--- src/rtl/pc_sequencer.sv ---
// Program-counter sequencer for the 8-bit-PC core.
// Owns the PC register and an 8-entry absolute branch-target table. Each cycle it selects
// the next PC (hold, increment, table branch, halt) and runs a start/done handshake.
// Optional feature: define PC_LINK_EN to add a one-entry call/return link register.
module pc_sequencer #(
    parameter int unsigned  D        = 8,
    parameter int unsigned  IDX_W    = 3,
    parameter logic [D-1:0] START_PC = '0
) (
    input  logic             clk,
    input  logic             reset_n,
    input  logic             start,
    input  logic             stall,
    input  logic             branch,
    input  logic [IDX_W-1:0] br_idx,
    input  logic             halt_req,
    input  logic             cfg_we,
    input  logic [IDX_W-1:0] cfg_idx,
    input  logic [D-1:0]     cfg_data,
    input  logic             call,
    input  logic             ret,
    output logic [D-1:0]     prog_pc,
    output logic             running,
    output logic             done
);

    localparam int unsigned Depth = 2 ** IDX_W;

    typedef enum logic [1:0] {StIdle, StRun, StHalt} state_e;

    // Power-on contents of the branch-target table; entries past index 7 reset to zero.
    function automatic logic [D-1:0] table_rst_val(input int unsigned idx);
        case (idx)
            0:       return D'(17);
            1:       return D'(22);
            2:       return D'(24);
            3:       return D'(31);
            4:       return D'(35);
            5:       return D'(44);
            6:       return D'(46);
            7:       return D'(64);
            default: return '0;
        endcase
    endfunction

    state_e       r_state, w_state_d;
    logic [D-1:0] r_pc, w_pc_d;
    logic         r_running, r_done;
    logic [D-1:0] r_table [Depth];
    logic [D-1:0] w_target;
    logic [D-1:0] w_pc_inc;

    // Old table contents are read here, so a same-cycle write is seen only by later branches.
    assign w_target = r_table[br_idx];
    assign w_pc_inc = r_pc + D'(1);

`ifdef PC_LINK_EN
    logic [D-1:0] r_link, w_link_d;

    // Link register: holds the return address of the most recent call.
    always_ff @(posedge clk or negedge reset_n) begin
        if (!reset_n) begin
            r_link <= '0;
        end else begin
            r_link <= w_link_d;
        end
    end
`else
    logic w_unused_link;
    assign w_unused_link = call ^ ret;
`endif

    // Branch-target table: writable in any state, stall does not block writes.
    always_ff @(posedge clk or negedge reset_n) begin
        if (!reset_n) begin
            for (int i = 0; i < Depth; i++) begin
                r_table[i] <= table_rst_val(i);
            end
        end else if (cfg_we) begin
            r_table[cfg_idx] <= cfg_data;
        end
    end

    // Next-state and next-PC selection.
    always_comb begin
        w_state_d = r_state;
        w_pc_d    = r_pc;
`ifdef PC_LINK_EN
        w_link_d  = r_link;
`endif
        unique case (r_state)
            StIdle: begin
                w_pc_d = START_PC;
                if (start) begin
                    w_state_d = StRun;
                end
            end
            StRun: begin
                if (stall) begin
                    // Freeze everything; control inputs are dropped for this cycle.
                end else if (halt_req) begin
                    w_state_d = StHalt;
                end else begin
`ifdef PC_LINK_EN
                    if (ret) begin
                        w_pc_d = r_link;
                    end else if (call) begin
                        w_link_d = w_pc_inc;
                        w_pc_d   = w_target;
                    end else if (branch) begin
                        w_pc_d = w_target;
                    end else begin
                        w_pc_d = w_pc_inc;
                    end
`else
                    if (branch) begin
                        w_pc_d = w_target;
                    end else begin
                        w_pc_d = w_pc_inc;
                    end
`endif
                end
            end
            StHalt: begin
                if (start) begin
                    w_state_d = StRun;
                    w_pc_d    = START_PC;
                end
            end
            default: begin
                w_state_d = StIdle;
                w_pc_d    = START_PC;
            end
        endcase
    end

    // State, PC and status flags; flags are registered so outputs never see input paths.
    always_ff @(posedge clk or negedge reset_n) begin
        if (!reset_n) begin
            r_state   <= StIdle;
            r_pc      <= START_PC;
            r_running <= 1'b0;
            r_done    <= 1'b0;
        end else begin
            r_state   <= w_state_d;
            r_pc      <= w_pc_d;
            r_running <= (w_state_d == StRun);
            r_done    <= (w_state_d == StHalt);
        end
    end

    assign prog_pc = r_pc;
    assign running = r_running;
    assign done    = r_done;

endmodule

--- config.mk ---
export PLATFORM = asap7
export DESIGN_NAME = pc_sequencer
export DESIGN_NICKNAME = d
export VERILOG_FILES = /design/src/rtl/pc_sequencer.sv
export SDC_FILE = /design/constraint.sdc
export NUM_CORES = 1
export LEC_CHECK = 0
export BUFFER_PORTS_ARGS = -buffer_cell BUFx2_ASAP7_75t_R
export CORE_MARGIN = 1.2
export CORE_UTILIZATION = 30
export CORNER = TC
export DETAILED_ROUTE_END_ITERATION = 8
export PLACE_DENSITY = 0.57
export SLEW_MARGIN = 20
export SYNTH_ARGS = -nofsm -noshare
export SYNTH_HDL_FRONTEND = slang
export SYNTH_SLANG_ARGS = --single-unit
--- constraint.sdc ---
# times in ps, capacitances in fF
create_clock -name clk -period 355 [get_ports clk]
set_clock_uncertainty 20 [all_clocks]
set_input_delay 71 -clock clk [delete_from_list [all_inputs] [get_ports clk]]
set_output_delay 71 -clock clk [all_outputs]
set_load 3 [all_outputs]
--- asap7_excerpts/config.mk ---
# Excerpt of asap7/config.mk
# A value set with ?= is a default, which the design's own settings replace.
export DONT_USE_CELLS          = *x1p*_ASAP7* *xp*_ASAP7*
export DONT_USE_CELLS          += SDF* ICG*
export MIN_ROUTING_LAYER       ?= M2
export MIN_CLK_ROUTING_LAYER   ?= M4
export MAX_ROUTING_LAYER       ?= M7
--- asap7_excerpts/tech.lef ---
# Excerpt of asap7/lef/asap7_tech_1x_201209.lef
LAYER M2
  TYPE ROUTING ;
  DIRECTION HORIZONTAL ;
  WIDTH 0.018 ;
  PITCH 0.045 0.036 ;
END M2
LAYER M3
  TYPE ROUTING ;
  DIRECTION VERTICAL ;
  PITCH 0.036 ;
  WIDTH 0.018 ;
END M3
LAYER M4
  TYPE ROUTING ;
  DIRECTION HORIZONTAL ;
  PITCH 0.048 ;
  WIDTH 0.024 ;
END M4
LAYER M5
  TYPE ROUTING ;
  DIRECTION VERTICAL ;
  PITCH 0.048 ;
  WIDTH 0.024 ;
END M5
LAYER M6
  TYPE ROUTING ;
  DIRECTION HORIZONTAL ;
  PITCH 0.064 ;
  WIDTH 0.032 ;
END M6
LAYER M7
  TYPE ROUTING ;
  DIRECTION VERTICAL ;
  PITCH 0.064 ;
  WIDTH 0.032 ;
  TYPE ROUTING ;
  DIRECTION VERTICAL ;
END M7
# Excerpt of asap7/lef/asap7sc7p5t_28_R_1x_220121a.lef
SITE asap7sc7p5t
  CLASS CORE ;
  SIZE 0.054 BY 0.270 ;
END asap7sc7p5t
--- asap7_excerpts/setRC.tcl ---
# Excerpt of asap7/setRC.tcl
# kohm/um and fF/um, for estimates until the routed wires are extracted.
set_layer_rc -layer M2 -resistance 4.62311E-02 -capacitance 1.84542E-01
set_layer_rc -layer M3 -resistance 3.63251E-02 -capacitance 1.53955E-01
set_layer_rc -layer M4 -resistance 2.03083E-02 -capacitance 1.89434E-01
set_layer_rc -layer M5 -resistance 1.93005E-02 -capacitance 1.71593E-01
set_layer_rc -layer M6 -resistance 1.18619E-02 -capacitance 1.76146E-01
set_layer_rc -layer M7 -resistance 1.25311E-02 -capacitance 1.47030E-01
set_wire_rc -signal -resistance 3.23151E-02 -capacitance 1.73323E-01
set_wire_rc -clock -resistance 5.13971E-02 -capacitance 1.44549E-01
--- asap7_excerpts/cells.lib ---
/* Parts of the Liberty data used for synthesis and timing (excerpt, values as in the source).
   Cells: for some kinds of gate, the type with the most total area after synthesis of run 1. It
   also covers part of the worst setup path after layout of run 1. Some of that path's arcs have
   their delay table, in full. The other tables are samples, cut to their first index points. Units
   and nominal conditions, the same in each file, are given once. Everything else is left out. */
/* asap7/lib/NLDM/asap7sc7p5t_AO_RVT_TT_nldm_211120.lib.gz */
library (asap7sc7p5t_AO_RVT_TT_nldm_211120) {
  delay_model : table_lookup;
  capacitive_load_unit (1,ff);
  leakage_power_unit : "1pW";
  time_unit : "1ps";
  voltage_unit : "1V";
  nom_temperature : 25;
  nom_voltage : 0.7;
  operating_conditions (PVT_0P7V_25C) {
    process : 1;
    temperature : 25;
    voltage : 0.7;
  }
  cell (AO21x1_ASAP7_75t_R) {
    area : 0.08748;
    leakage_power () {
      value : 121.333;
    }
    pin (Y) {
      direction : output;
      function : "(A1 * A2) + (B)";
      max_capacitance : 46.08;
    }
    pin (A1) {
      direction : input;
      capacitance : 0.556025;
    }
    pin (A2) {
      direction : input;
      capacitance : 0.57002;
    }
    pin (B) {
      direction : input;
      capacitance : 0.570737;
    }
  }
}
/* asap7/lib/NLDM/asap7sc7p5t_INVBUF_RVT_TT_nldm_220122.lib.gz */
library (asap7sc7p5t_INVBUF_RVT_TT_nldm_211120) {
  lu_table_template (delay_template_7x7_x1) {
    variable_1 : input_net_transition;
    variable_2 : total_output_net_capacitance;
  }
  cell (BUFx2_ASAP7_75t_R) {
    area : 0.0729;
    pin (Y) {
      direction : output;
      function : "A";
      max_capacitance : 92.16;
      timing () {
        related_pin : "A";
        timing_sense : positive_unate;
        timing_type : combinational;
        cell_rise (delay_template_7x7_x1) {
          index_1 ("5, 10, 20, 40, 80, 160, 320");
          index_2 ("1.44, 2.88, 5.76, 11.52, 23.04, 46.08, 92.16");
          values ( \
            "17.1391, 20.4947, 26.5415, 38.1179, 60.9729, 106.576, 197.685", \
            "18.9382, 22.2233, 28.3809, 39.8884, 62.7182, 108.327, 199.436", \
            "22.2077, 25.515, 31.5351, 43.0399, 65.9169, 111.526, 202.637", \
            "27.6291, 31.04, 37.1229, 48.6769, 71.4952, 117.088, 208.215", \
            "34.9755, 38.488, 44.615, 56.2311, 79.1033, 124.755, 215.846", \
            "44.65, 48.4698, 54.6971, 66.3408, 89.2373, 135.164, 226.117", \
            "56.8816, 61.3067, 67.9985, 79.7046, 102.412, 148.057, 239.265" \
          );
        }
      }
    }
    pin (A) {
      direction : input;
      capacitance : 0.534279;
    }
  }
}
/* asap7/lib/NLDM/asap7sc7p5t_SEQ_RVT_TT_nldm_220123.lib */
library (asap7sc7p5t_SEQ_RVT_TT_nldm_220123) {
  lu_table_template (delay_template_7x7) {
    variable_1 : input_net_transition;
    variable_2 : total_output_net_capacitance;
  }
  power_lut_template (passive_power_template_7x1) {
    variable_1 : input_transition_time;
  }
  cell (DFFASRHQNx1_ASAP7_75t_R) {
    area : 0.37908;
    leakage_power () {
      value : 288.555;
    }
    pin (QN) {
      direction : output;
      function : "IQN";
      max_capacitance : 46.08;
      timing () {
        related_pin : "CLK";
        timing_sense : non_unate;
        timing_type : rising_edge;
        cell_fall (delay_template_7x7) {
          index_1 ("5, 10, 20, 40, 80, 160, 320");
          index_2 ("0.72, 1.44, 2.88, 5.76, 11.52, 23.04, 46.08");
          values ( \
            "52.3163, 58.133, 67.2161, 80.6453, 102.26, 141.037, 216.121", \
            "54.0278, 59.8579, 68.9454, 82.3745, 103.994, 142.767, 217.848", \
            "57.3852, 63.2169, 72.3062, 85.7377, 107.359, 146.133, 221.215", \
            "63.0432, 68.8819, 77.9739, 91.4094, 113.046, 151.79, 226.828", \
            "71.2421, 77.1001, 86.1947, 99.6339, 121.274, 160.028, 235.072", \
            "82.509, 88.3227, 97.4044, 110.844, 132.466, 171.227, 246.26", \
            "97.6352, 103.419, 112.47, 125.896, 147.549, 186.348, 261.403" \
          );
        }
      }
    }
    pin (CLK) {
      direction : input;
      capacitance : 0.462899;
      internal_power () {
        when : "(!D * !RESETN * !SETN * !QN)";
        rise_power (passive_power_template_7x1) {
          index_1 ("5, 10, 20");
          values ( \
            "0.267014, 0.264108, 0.259228" \
          );
        }
      }
    }
    pin (D) {
      direction : input;
      capacitance : 0.561679;
    }
    pin (RESETN) {
      direction : input;
      capacitance : 0.73979;
    }
    pin (SETN) {
      direction : input;
      capacitance : 1.07945;
    }
    ff (IQN,IQNN) {
      clear : "!SETN";
      clocked_on : "CLK";
      next_state : "!D";
      preset : "!RESETN";
    }
  }
}
/* asap7/lib/NLDM/asap7sc7p5t_SIMPLE_RVT_TT_nldm_211120.lib.gz */
library (asap7sc7p5t_SIMPLE_RVT_TT_nldm_211120) {
  cell (AND2x2_ASAP7_75t_R) {
    area : 0.08748;
    leakage_power () {
      value : 149.786;
    }
    pin (Y) {
      direction : output;
      function : "(A * B)";
      max_capacitance : 92.16;
    }
    pin (A) {
      direction : input;
      capacitance : 0.483326;
    }
    pin (B) {
      direction : input;
      capacitance : 0.526322;
    }
  }
  cell (NAND2x1_ASAP7_75t_R) {
    area : 0.08748;
    leakage_power () {
      value : 91.2355;
    }
    pin (Y) {
      direction : output;
      function : "(!A) + (!B)";
      max_capacitance : 46.08;
    }
    pin (A) {
      direction : input;
      capacitance : 0.990183;
    }
    pin (B) {
      direction : input;
      capacitance : 0.990331;
    }
  }
  cell (NOR2x1_ASAP7_75t_R) {
    area : 0.08748;
    leakage_power () {
      value : 82.0628;
    }
    pin (Y) {
      direction : output;
      function : "(!A * !B)";
      max_capacitance : 46.08;
    }
    pin (A) {
      direction : input;
      capacitance : 1.00136;
    }
    pin (B) {
      direction : input;
      capacitance : 1.01718;
    }
  }
}
Word level (Yosys, flattened, before mapping). Cells that the tools add are included.

Flip-flop bits (word level): 76. Bits of input ports: 23. Output and inout port bits: 10. Word-level logic and storage cells: 44.

Add/sub/neg operators: 1. $lt $le $gt $ge: 3. Equal/unequal tests: 7. Multiplexer cells: 15. Bitwise logic cells: 2. Reductions and logical operators: 4.

Operators by type and width (number): bitwise mux 64 bit (1); 2-to-1 mux 8 bit (7); binary-select mux 8 bit (select 3 bit) (1); demux 8 bit (select 3 bit) (1); case mux 8 bit (2 select lines) (1); adder 8 x 1 -> 8 bit (second input constant) (1); >= comparator 4 bit (second input constant) (2); NOT 3 -> 4 bit (2); 2-to-1 mux 2 bit (3); inequality test 2 bit (second input constant) (3); equality test 2 x 1 -> 1 bit (second input constant) (2); equality test 2 bit (second input constant) (2); less-than comparator 4 x 1 -> 1 bit (second input constant) (1); case mux 2 bit (2 select lines) (1); AND reduction 3 bit (1); zero test 2 bit (1); OR reduction 2 bit (1); logical AND 1 bit (1).

Longest topological paths before layout. Gate-level depths: netlist of run 1.

Depth in word-level cells: 8. Depth in mapped cells: 6. Depth with buffers taken out: 5.

Least setup slack after synthesis of run 1. No wires, ideal clock.

Kind: flip-flop to flip-flop. Start: reg r_pc[3], in the netlist prog_pc[3]. End: reg r_pc[7], in the netlist prog_pc[7]. Library setup time: 8.7 ps. Arrival: 234.1 ps. Data required time: 326.3 ps. Path slack: 92.2 ps. Cell stages (with the launch flop): 6. Path buffers: 0. Clock period less this slack: 262.8 ps. Path through: DFFASRHQNx1 -> OR4x1 -> OR3x1 -> OA21x2 -> OA21x2 -> OR3x1.

Cells in the longest elaborated chain, start to end: 5.

RTL lines: start, declared (line 47) `logic [D-1:0] r_pc, w_pc_d;`; start signal, assigned (line 146) `r_pc <= w_pc_d;`; adder 8 x 1 -> 8 bit (line 55) `assign w_pc_inc = r_pc + D'(1);`; 2-to-1 mux 8 bit (line 116) `if (branch) begin`; 2-to-1 mux 8 bit (line 101) `end else if (halt_req) begin`; 2-to-1 mux 8 bit (line 99) `if (stall) begin`; case mux 8 bit (2 select lines) (line 91) `unique case (r_state)`.

No other way between the ends. The select of a mux whose other input is x is not followed. A chain may end at the register's enable or synchronous reset.

Worst setup path after layout of run 1.
Start: reg r_pc[4], in the netlist prog_pc[4]. End: out prog_pc[4].

RTL lines: end, declared (line 22) `output logic [D-1:0] prog_pc,`.

No word-level cell between the ends.

Cells and area after synthesis of run 1, for the excerpt's cell types.
Instances and area: DFFASRHQNx1 (number 74, area 28.052 um^2); AO21x1 (number 80, area 6.998 um^2); NOR2x1 (number 53, area 4.636 um^2); AND2x2 (number 35, area 3.062 um^2); NAND2x1 (number 25, area 2.187 um^2); BUFx2 (number 22, area 1.604 um^2); types not in the excerpt (19) (number 102, area 9.564 um^2); total (number 391, area 56.104 um^2).

Slew, load and delay along the final worst setup path of run 1. With extracted wires. A load is pins plus wire; the timer also models wire resistance, so a delay can differ from the table's value at that load.

Kind: flip-flop to output port. Launch clock arrival: 63.3 ps.

Arcs: DFFASRHQNx1 (pins CLK->QN, transitions rise->fall, wire delay to the input 0.0 ps, input transition 22.6 ps, load capacitance 3.07 fF, arc delay 73.7 ps, arrival at the output 137.0 ps); INVx1 (pins A->Y, transitions fall->rise, wire delay to the input 0.5 ps, input transition 40.1 ps, load capacitance 1.95 fF, arc delay 23.4 ps, arrival at the output 160.9 ps); BUFx2 (pins A->Y, transitions rise->rise, wire delay to the input 0.1 ps, input transition 27.5 ps, load capacitance 3.31 fF, arc delay 28.3 ps, arrival at the output 189.2 ps).

Arrival: 189.6 ps. Data required time: 264.0 ps. Path slack: 74.4 ps.

==> flow_metrics.env, run 1 <==
export IMPL_path_clk_slew_ps=23
export IMPL_critPathSlowestCell="DFFASRHQNx1"
export IMPL_r2r_cells=5
export IMPL_final_setup_viol_count=0
export IMPL_required_ps=264
export IMPL_fin_tns_setup_ps=0
export IMPL_r2r_slack_ps=79
export IMPL_die_w_um=16.1
export IMPL_post_synth_cell_area_avg_um2=0.143
export IMPL_worstPathMaxFanout=4
export IMPL_synth_comb_area_leader="simple AND/OR/NAND/NOR gates"
export IMPL_htree_num_levels=3
export IMPL_max_clock_path_buffers=2
export IMPL_grt_max_degree=33
export IMPL_area_growth_pct=18.1
export IMPL_drive_above_1_share_pct=24.7
export IMPL_fmax_mhz=3560
export IMPL_finalCritPeriodShare_pct=79.1
export IMPL_synth_compound_area_share_pct=22.4
export IMPL_firstDrtPassIters=4
export IMPL_fin_cells=602
export IMPL_nets=520
export IMPL_grt_pass1_vias=3586
export IMPL_grt_usage_pct=5.91
export IMPL_synth_area_top_cells="DFFASRHQNx1 (50%), AO21x1 (12%), NOR2x1 (8.3%)"
export IMPL_reg2reg_to="prog_pc[7]"
export IMPL_worst_slack_ps=74.4
export IMPL_dieArea_um2=258
export IMPL_powerDensity_mw_per_mm2=10800
export IMPL_yosys_area_share_simple_pct=22.5
export IMPL_rsz0062_at_grt="false"
export IMPL_synth_xor_area_share_pct=0
export IMPL_clock_sinks=74
export IMPL_utilization_pct=36.1
export IMPL_p_leak_nw=41.9
export IMPL_crit_type="reg2out"
export IMPL_drcViolationCount=0
export IMPL_coreArea_um2=184
export IMPL_row_count=50
export IMPL_place_gp_congestion=0.539
export IMPL_yosys_area_top_type="DFFASRHQNx1"
export IMPL_synth_most_common_cell="AO21x1"
export IMPL_clkLatencyLatePin_ps=64
export IMPL_n_antenna_cell=0
export IMPL_hold_path_end="r_state[0]"
export IMPL_netlist_area_um2=56.1
export IMPL_routed_wl_um=1220
export IMPL_dp_hpwl_um=801
export IMPL_cp_start_kind="flop"
export IMPL_synth_top_area_share_pct=50.0
export IMPL_crit_family="flip-flops"
export IMPL_ioPinCount=33
export IMPL_hp_start="start"
export IMPL_fin_crit_ps=281
export IMPL_vdd_drop_max_v=0.00342
export IMPL_placed_cells=585
export IMPL_die_h_um=16.1
export IMPL_dp_slack_ps=57.2
export IMPL_synthAdderAreaFrac_pct=0
export IMPL_maxCapViolations=0
export IMPL_syn_inst=391
export IMPL_min_path_cells=2
export IMPL_finalHoldViolCount=0
export IMPL_synth_warnings=1
export IMPL_overflow=0
export IMPL_status="finished, final reports clean"
export IMPL_cts_root_buf="BUFx4"
export IMPL_postRouteAntennaNets=0
export IMPL_slowest_delay_ps=74
export IMPL_grt_pass1_wl_um=1950
export IMPL_cts_tree="done"
export IMPL_via_per_inst=6.51
export IMPL_wire_per_inst_um=2.03
export IMPL_start_util_pct=30.5
export IMPL_reg2reg_from="prog_pc[2]"
export IMPL_crit_chain="INVx1, BUFx2"
export IMPL_maxSlewHeadroom_pct=60.6
export IMPL_critPathCaptureType="output pin"
export IMPL_cts_setup_buffers=0
export IMPL_synth_cell_types=25
export IMPL_async_flop_share_pct=100
export IMPL_seq_area_um2=28.1
export IMPL_min_path_type="in2reg"
export IMPL_tightest_slew_ps=126
export IMPL_worst_path_buf_inv=2
export IMPL_synth_seq_cells=74
export IMPL_numCtsBuffers=9
export IMPL_portBuffers=30
export IMPL_routed_via_count=3922
export IMPL_whs_ps=9.54
export IMPL_slew_violations=0
export IMPL_arrival_ps=190
export IMPL_synth_yosys_seq_area_share_pct=50.0
export IMPL_ys_flop_type="DFFASRHQNx1"
export IMPL_multi_input_area_um2=25.2
export IMPL_fillers=906
export IMPL_synth_common_cells="AO21x1 (80), DFFASRHQNx1 (74), NOR2x1 (53)"
export IMPL_drtIter0Drc=65
-- per-stage QoR --
step / power (mW) / instance area (µm²)
3_3_place_gp: 0.534 / 64.2
6_report: 0.719 / 66.3
4_1_cts: 0.723 / 66.3
3_5_place_dp: 0.536 / 64.2
2_1_floorplan: 0.493 / 59.3
5_1_grt: 0.745 / 66.3
-- per-layer routing --
metal	wire [µm]	share of wire, %	vias to the layer above	global-route usage (%)
M1	-	-	1463	-
M2	532	44	2237	15.1
M3	548	45	201	10.5
M4	119	9.7	21	2.18
M5	21	1.7	0	1.14
M6	0	0	0	0
M7	0	0	-	0
-- placed cells by master, fill, tap and decap left out, drive strengths merged, types with 3 or more instances in the layout --
cell type	instances
DFFASRHQN	74
AND3	7
BUF	59
TIEHI	74
NOR2	53
AO21	81
AO221	3
OA21	21
OR4	3
AND4	10
AND2	35
OR3	6
INV	27
NAND2	25
AOI22	13
-- cell families (layout without fill, tap and decap cells) --
family	Yosys count	count (layout)
AOI/OAI and AO/OA	126	126
buffers and inverters	48	86
DFF	74	74
other	1	74
and+or+nand+nor	142	142
-- sequential cells by signal, summed over array words and instances, names as in the netlist --
register  cells
done          1
prog_pc       8
r_state       1
r_table      64
-- worst max-delay path by stage --
stage,start,to,slack (ps),depth (start not counted)
after CTS,prog_pc[4],prog_pc[4],71,2
after global placement,br_idx[0],prog_pc[6],57,7
after global routing,prog_pc[4],prog_pc[4],64,2
final,prog_pc[4],prog_pc[4],74,2
after detailed placement,br_idx[0],prog_pc[6],57,7
after floorplan,prog_pc[3],prog_pc[7],92,5
-- power breakdown --
group | total (mW) | switching [mW] | internal (mW) | leakage [nW]
clock network | 0.188 | 0.0862 | 0.102 | 2.65
logic | 0.213 | 0.101 | 0.112 | 26.3
registers | 0.318 | 0.0391 | 0.279 | 12.9
total | 0.719 | 0.226 | 0.493 | 41.9
-- layout make-up --
type	instances	area share [%]
Clock buffer	14	2.84
Clock inverter	2	0.242
Multi-Input combinational cell	268	38.0
Inverter	25	1.67
Timing Repair Buffer	45	5.61
Sequential cell	74	42.3
Tap cell	100	4.40
Tie cell	74	4.88
-- timing repair --
item                      4_1_cts  5_1_grt
resized for setup               0        0
hold endpoints to repair        1        0
hold buffers                    1        0
No activity file was read; power rests on OpenSTA's default activity.
==> run 2: changes to the inputs <==
==> constraint.sdc (replaced) <==
# times in ps, capacitances in fF
create_clock -name clk -period 260 [get_ports clk]
set_clock_uncertainty 20 [all_clocks]
set_input_delay 52 -clock clk [delete_from_list [all_inputs] [get_ports clk]]
set_output_delay 52 -clock clk [all_outputs]
set_load 3 [all_outputs]
==> run 2 against run 1 <==
- register-to-register slack lost 72 ps
- non-clock buffer count rose by 32
- utilization increased by 2.0 points
- setup slack got worse by 68 ps
- critical path type unchanged
- via count rose by 3.5%
- wire length rose by 1.2%
- sequential power up 36%
- sequential cell count unchanged
- critical path depth up 1
- highest routed layer is now M6
==> flow_metrics.env, run 2 (synthesis results as in run 1) <==
export IMPL_maxCapViolations=0
export IMPL_coreArea_um2=184
export IMPL_grt_max_degree=24
export IMPL_p_total_mw=1.01
export IMPL_worstPathMaxFanout=3
export IMPL_ioPinCount=33
export IMPL_start_util_pct=30.5
export IMPL_drcViolationCount=0
export IMPL_vdd_drop_max_v=0.00292
export IMPL_tightest_slew_ps=55.8
export IMPL_top_register="r_table"
export IMPL_cp_startpoint="prog_pc[0]"
export IMPL_routed_via_count=4059
export IMPL_p_leak_nw=48.9
export IMPL_grt_usage_pct=5.94
export IMPL_dp_slack_ps=-0.865
export IMPL_nets=552
export IMPL_wire_per_inst_um=1.95
export IMPL_placed_cells=599
export IMPL_numCtsBuffers=9
export IMPL_clock_sinks=74
export IMPL_overflow=0
export IMPL_routed_wl_um=1240
export IMPL_portBuffers=30
export IMPL_worst_slack_ps=6.01
export IMPL_path_clk_slew_ps=24
export IMPL_layout_commonest_cell="AO21x1"
export IMPL_critPathCaptureType="output pin"
export IMPL_fin_cells=634
export IMPL_status="finished, final reports clean"
export IMPL_arrival_ps=182
export IMPL_rsz0062_at_grt="true"
export IMPL_fin_crit_ps=254
export IMPL_finalCritPeriodShare_pct=97.7
export IMPL_dp_hpwl_um=841
export IMPL_firstDrtPassIters=4
export IMPL_reg2reg_from="prog_pc[3]"
export IMPL_n_antenna_cell=0
export IMPL_row_count=50
export IMPL_final_setup_viol_count=0
export IMPL_max_clock_path_buffers=2
export IMPL_drive_above_1_share_pct=30.0
export IMPL_fin_tns_setup_ps=0
export IMPL_r2r_cells=5
export IMPL_powerDensity_mw_per_mm2=14400
export IMPL_wl_m2_um=552
export IMPL_most_common_layout_cells="AO21x1 (80), DFFASRHQNx1 (74), TIEHIx1 (74)"
export IMPL_area_growth_pct=24.7
export IMPL_htree_num_levels=3
export IMPL_grt_pass1_wl_um=1950
export IMPL_drtIter0Drc=55
export IMPL_min_path_type="in2async"
export IMPL_maxSlewHeadroom_pct=82.6
export IMPL_crit_type="reg2out"
export IMPL_via_per_inst=6.40
export IMPL_die_w_um=16.1
export IMPL_die_h_um=16.1
export IMPL_cts_root_buf="BUFx4"
export IMPL_postRouteAntennaNets=0
export IMPL_m4_length_um=89
export IMPL_utilization_pct=38.1
export IMPL_required_ps=188
export IMPL_fmax_mhz=3940
export IMPL_slew_violations=0
export IMPL_finalHoldViolCount=0
export IMPL_cp_start_kind="flop"
export IMPL_dieArea_um2=258
export IMPL_routed_wl_m3_um=562
export IMPL_clkLatencyLatePin_ps=66
export IMPL_cts_tree="done"
export IMPL_grt_pass1_vias=3686
export IMPL_largest_reg_flops=64
export IMPL_place_gp_congestion=0.544
## run 2: changes by cell type in the layout (fill, tap and decap cells not counted)
cell | before | now
BUFx6f | 4 | 20
BUFx3 | 10 | 19
BUFx2 | 31 | 37
INVx1 | 24 | 20
INVx5 | 0 | 3
INVx2 | 1 | 3
INVx3 | 1 | 3
BUFx8 | 2 | 1
INVx4 | 1 | 0
## run 2: routing by layer
| layer | up-vias | track usage, % | share of wire, % |
|---|---|---|---|
| M5 | 3 | 1.97 | 2.2 |
| M4 | 17 | 1.41 | 7.2 |
| M3 | 183 | 10.7 | 45 |
| M7 | - | 0 | 0 |
| M2 | 2329 | 15.1 | 45 |
| M6 | 0 | 0 | 0.32 |
| M1 | 1527 | - | - |
## run 2: area by class of cell
cell class | instances | area, µm²
sequential | 74 | 28.1
tap | 100 | 2.92
fill | 879 | 114
inverter | 25 | 1.20
tie | 74 | 3.24
multi-input combinational | 268 | 25.2
clock inverter | 4 | 0.379
clock buffer | 12 | 1.50
timing repair buffer | 77 | 7.48
## run 2: repair_timing
action,in CTS,in global routing
resized for setup,7,8
setup buffers,2,5
hold buffers,12,0
endpoints found under the hold margin,74,0
gates cloned,0,0
setup endpoints to repair,4,10
## run 2: power by group
| group | internal (mW) | switching, mW |
|---|---|---|
| Sequential | 0.380 | 0.0516 |
| Combinational | 0.184 | 0.148 |
| Clock | 0.116 | 0.129 |
| Total | 0.680 | 0.328 |
## run 2: path summary, 6_finish.rpt
kind / endpoint / slack [ps]
setup / recovery: prog_pc[0] / 6
hold / removal: r_table[40] / 4
setup reg to reg: prog_pc[7] / 7
hold reg to reg: r_table[47] / 50
max in group asynchronous: r_table[25] / 164
min in group clk: prog_pc[3] / 11
## run 2: through the flow
stage	hold slack, ps	area [µm²]
floorplan	5.33	59.3
global placement	43.9	66.2
detailed placement	43.8	66.2
CTS	5.01	69.3
global route	1.90	70.0
finish	4.33	70.0
## run 2: critical path: stages (launching register included)
cell         delay (ps)
DFFASRHQNx1          64
BUFx3                26
INVx3                10
BUFx6f               17
==> run 3: changes to the inputs <==
--- a/config.mk
+++ b/config.mk
@@ -6,11 +6,13 @@
 export NUM_CORES = 1
 export LEC_CHECK = 0
 export BUFFER_PORTS_ARGS = -buffer_cell BUFx2_ASAP7_75t_R
+export CELL_PAD_IN_SITES_DETAIL_PLACEMENT = 1
+export CELL_PAD_IN_SITES_GLOBAL_PLACEMENT = 1
 export CORE_MARGIN = 1.2
 export CORE_UTILIZATION = 30
 export CORNER = TC
 export DETAILED_ROUTE_END_ITERATION = 8
-export PLACE_DENSITY = 0.57
+export PLACE_DENSITY = 0.64
 export SLEW_MARGIN = 20
 export SYNTH_ARGS = -nofsm -noshare
 export SYNTH_HDL_FRONTEND = slang
==> run 3 against run 2 <==
- clock power is 9.8% lower
- combinational power hardly changed
- setup slack worse by 4.2 ps
- cell area is 0.58% lower
- sequential power hardly changed
- first-iteration DRC count is 82% higher
- global-route usage is 0.33 points higher
- die area stayed put
- via count is 0.22% higher
- clock-buffer cell count stayed put
- critical path depth is 2 higher
- total power is 2.4% lower
- largest cell class unchanged
- highest routed layer is now M5
==> flow_metrics.env, run 3 (synthesis results as in run 1) <==
export IMPL_layout_commonest_cell="AO21x1"
export IMPL_grt_max_degree=57
export IMPL_postRouteAntennaNets=0
export IMPL_dp_hpwl_um=891
export IMPL_min_path_type="in2async"
export IMPL_routed_via_count=4068
export IMPL_clkLatencyLatePin_ps=65
export IMPL_maxCapViolations=0
export IMPL_finalCritPeriodShare_pct=99.3
export IMPL_crit_type="reg2reg"
export IMPL_powerDensity_mw_per_mm2=14200
export IMPL_row_count=50
export IMPL_numCtsBuffers=9
export IMPL_cts_tree="done"
export IMPL_die_w_um=16.1
export IMPL_place_gp_congestion=0.551
export IMPL_area_growth_pct=24.0
export IMPL_drcViolationCount=0
export IMPL_tightest_slew_ps=119
export IMPL_vdd_drop_max_v=0.00294
export IMPL_nets=553
export IMPL_maxSlewHeadroom_pct=62.7
export IMPL_ioPinCount=33
export IMPL_p_total_uw=985
export IMPL_die_h_um=16.1
export IMPL_fillers=1113
export IMPL_slew_violations=0
export IMPL_cts_root_buf="BUFx4"
export IMPL_drtIter0Drc=100
export IMPL_fmax_mhz=3870
export IMPL_slowest_delay_ps=76
export IMPL_drive_above_1_share_pct=30.3
export IMPL_finalHoldViolCount=0
export IMPL_grt_pass1_wl_um=2080
export IMPL_coreArea_um2=184
export IMPL_most_common_layout_cells="AO21x1 (80), DFFASRHQNx1 (74), TIEHIx1 (74)"
export IMPL_m4_length_um=66
export IMPL_p_leak_nw=47.8
export IMPL_top_register="r_table"
export IMPL_postPlaceCellArea_um2=66.1
export IMPL_fin_cells=635
export IMPL_final_setup_viol_count=0
export IMPL_rsz0062_at_grt="true"
export IMPL_largest_reg_flops=64
export IMPL_placed_cells=601
export IMPL_crit_family="simple AND/OR/NAND/NOR gates"
export IMPL_required_ps=299
export IMPL_cp_start_kind="flop"
export IMPL_design_area_um2=69.6
export IMPL_wire_per_inst_um=2.01
export IMPL_grt_usage_pct=6.27
export IMPL_start_util_pct=30.5
export IMPL_worst_path_buf_inv=0
export IMPL_portBuffers=30
export IMPL_firstDrtPassIters=4
export IMPL_via_per_inst=6.41
export IMPL_grt_pass1_vias=4004
export IMPL_wl_m2_um=587
export IMPL_fin_crit_ps=258
export IMPL_critPathSlowestCell="DFFASRHQNx1"
export IMPL_status="finished, final reports clean"
export IMPL_crit_chain="OR4x1, OR3x1, OA21x2, OA21x2, OR3x1"
export IMPL_path_clk_slew_ps=24
export IMPL_n_antenna_cell=0
export IMPL_arrival_ps=297
export IMPL_htree_num_levels=3
export IMPL_routed_wl_m3_um=598
export IMPL_worstPathMaxFanout=3
export IMPL_overflow=0
export IMPL_max_clock_path_buffers=2
export IMPL_critPathCaptureType="flop"
export IMPL_clock_sinks=74
export IMPL_dieArea_um2=258
export IMPL_routed_wl_um=1280
export IMPL_multi_input_area_um2=25.2
export IMPL_seq_area_um2=28.1
run 3: what timing repair did:
item | 4_1_cts | 5_1_grt
hold buffers | 12 | 0
pin swaps | 0 | 2
resized for setup | 7 | 8
setup buffers | 4 | 2
setup endpoints to repair | 5 | 9
hold endpoints to repair | 111 | 0
run 3: worst register-to-register path: cells and delay by family, from the launching register on:
kind             cells  stage delay (ps)
AND/OR/NAND/NOR      3              108
flip-flops           1               76
AO/OA/AOI/OAI        2               50
run 3: stage by stage:
| step | utilization, % | worst slack (ps) | hold WS, ps | setup TNS (ps) |
|---|---|---|---|---|
| after floorplan | - | 1.09 | 5.33 | 0 |
| after global placement | 36.0 | -26.7 | 50.7 | -123 |
| after detailed placement | 36.0 | -34.1 | 50.7 | -161 |
| after CTS | 37.6 | 0.262 | 7.26 | 0 |
| after global routing | 37.9 | -4.17 | 3.87 | -11.2 |
| final | 37.9 | 1.81 | 5.76 | 0 |
run 3: routing by layer:
metal | up-vias | global-route usage (%) | part of all wire (%)
M6 | 0 | 0 | 0
M5 | 0 | 1.78 | 2.1
M2 | 2369 | 15.5 | 46
M7 | - | 0 | 0
M3 | 145 | 11.8 | 47
M1 | 1529 | - | -
M4 | 25 | 1.58 | 5.2
run 3: report_power, final:
group          internal (mW)  total, mW  switching [mW]
clock network          0.101      0.221           0.120
logic                  0.182      0.330           0.148
registers              0.381      0.433          0.0525
total                  0.663      0.985           0.321
run 3: layout make-up:
cell class	count	share of cell area [%]
Inverter	25	1.74
Clock inverter	4	0.419
Tap cell	100	4.19
Multi-Input combinational cell	268	36.2
Sequential cell	74	40.3
Timing Repair Buffer	78	10.5
Tie cell	74	4.65
Clock buffer	12	1.97
run 3: final timing paths:
path	startpoint	end	slack [ps]	cells past startpoint
setup reg to reg	prog_pc[2]	prog_pc[7]	2	5
hold / removal	reset_n	r_table[40]	6	3
hold reg to reg	r_table[29]	r_table[29]	51	2
min in group clk	halt_req	done	11	3
max in group asynchronous	reset_n	r_table[43]	143	3
setup / recovery	prog_pc[2]	prog_pc[7]	2	5
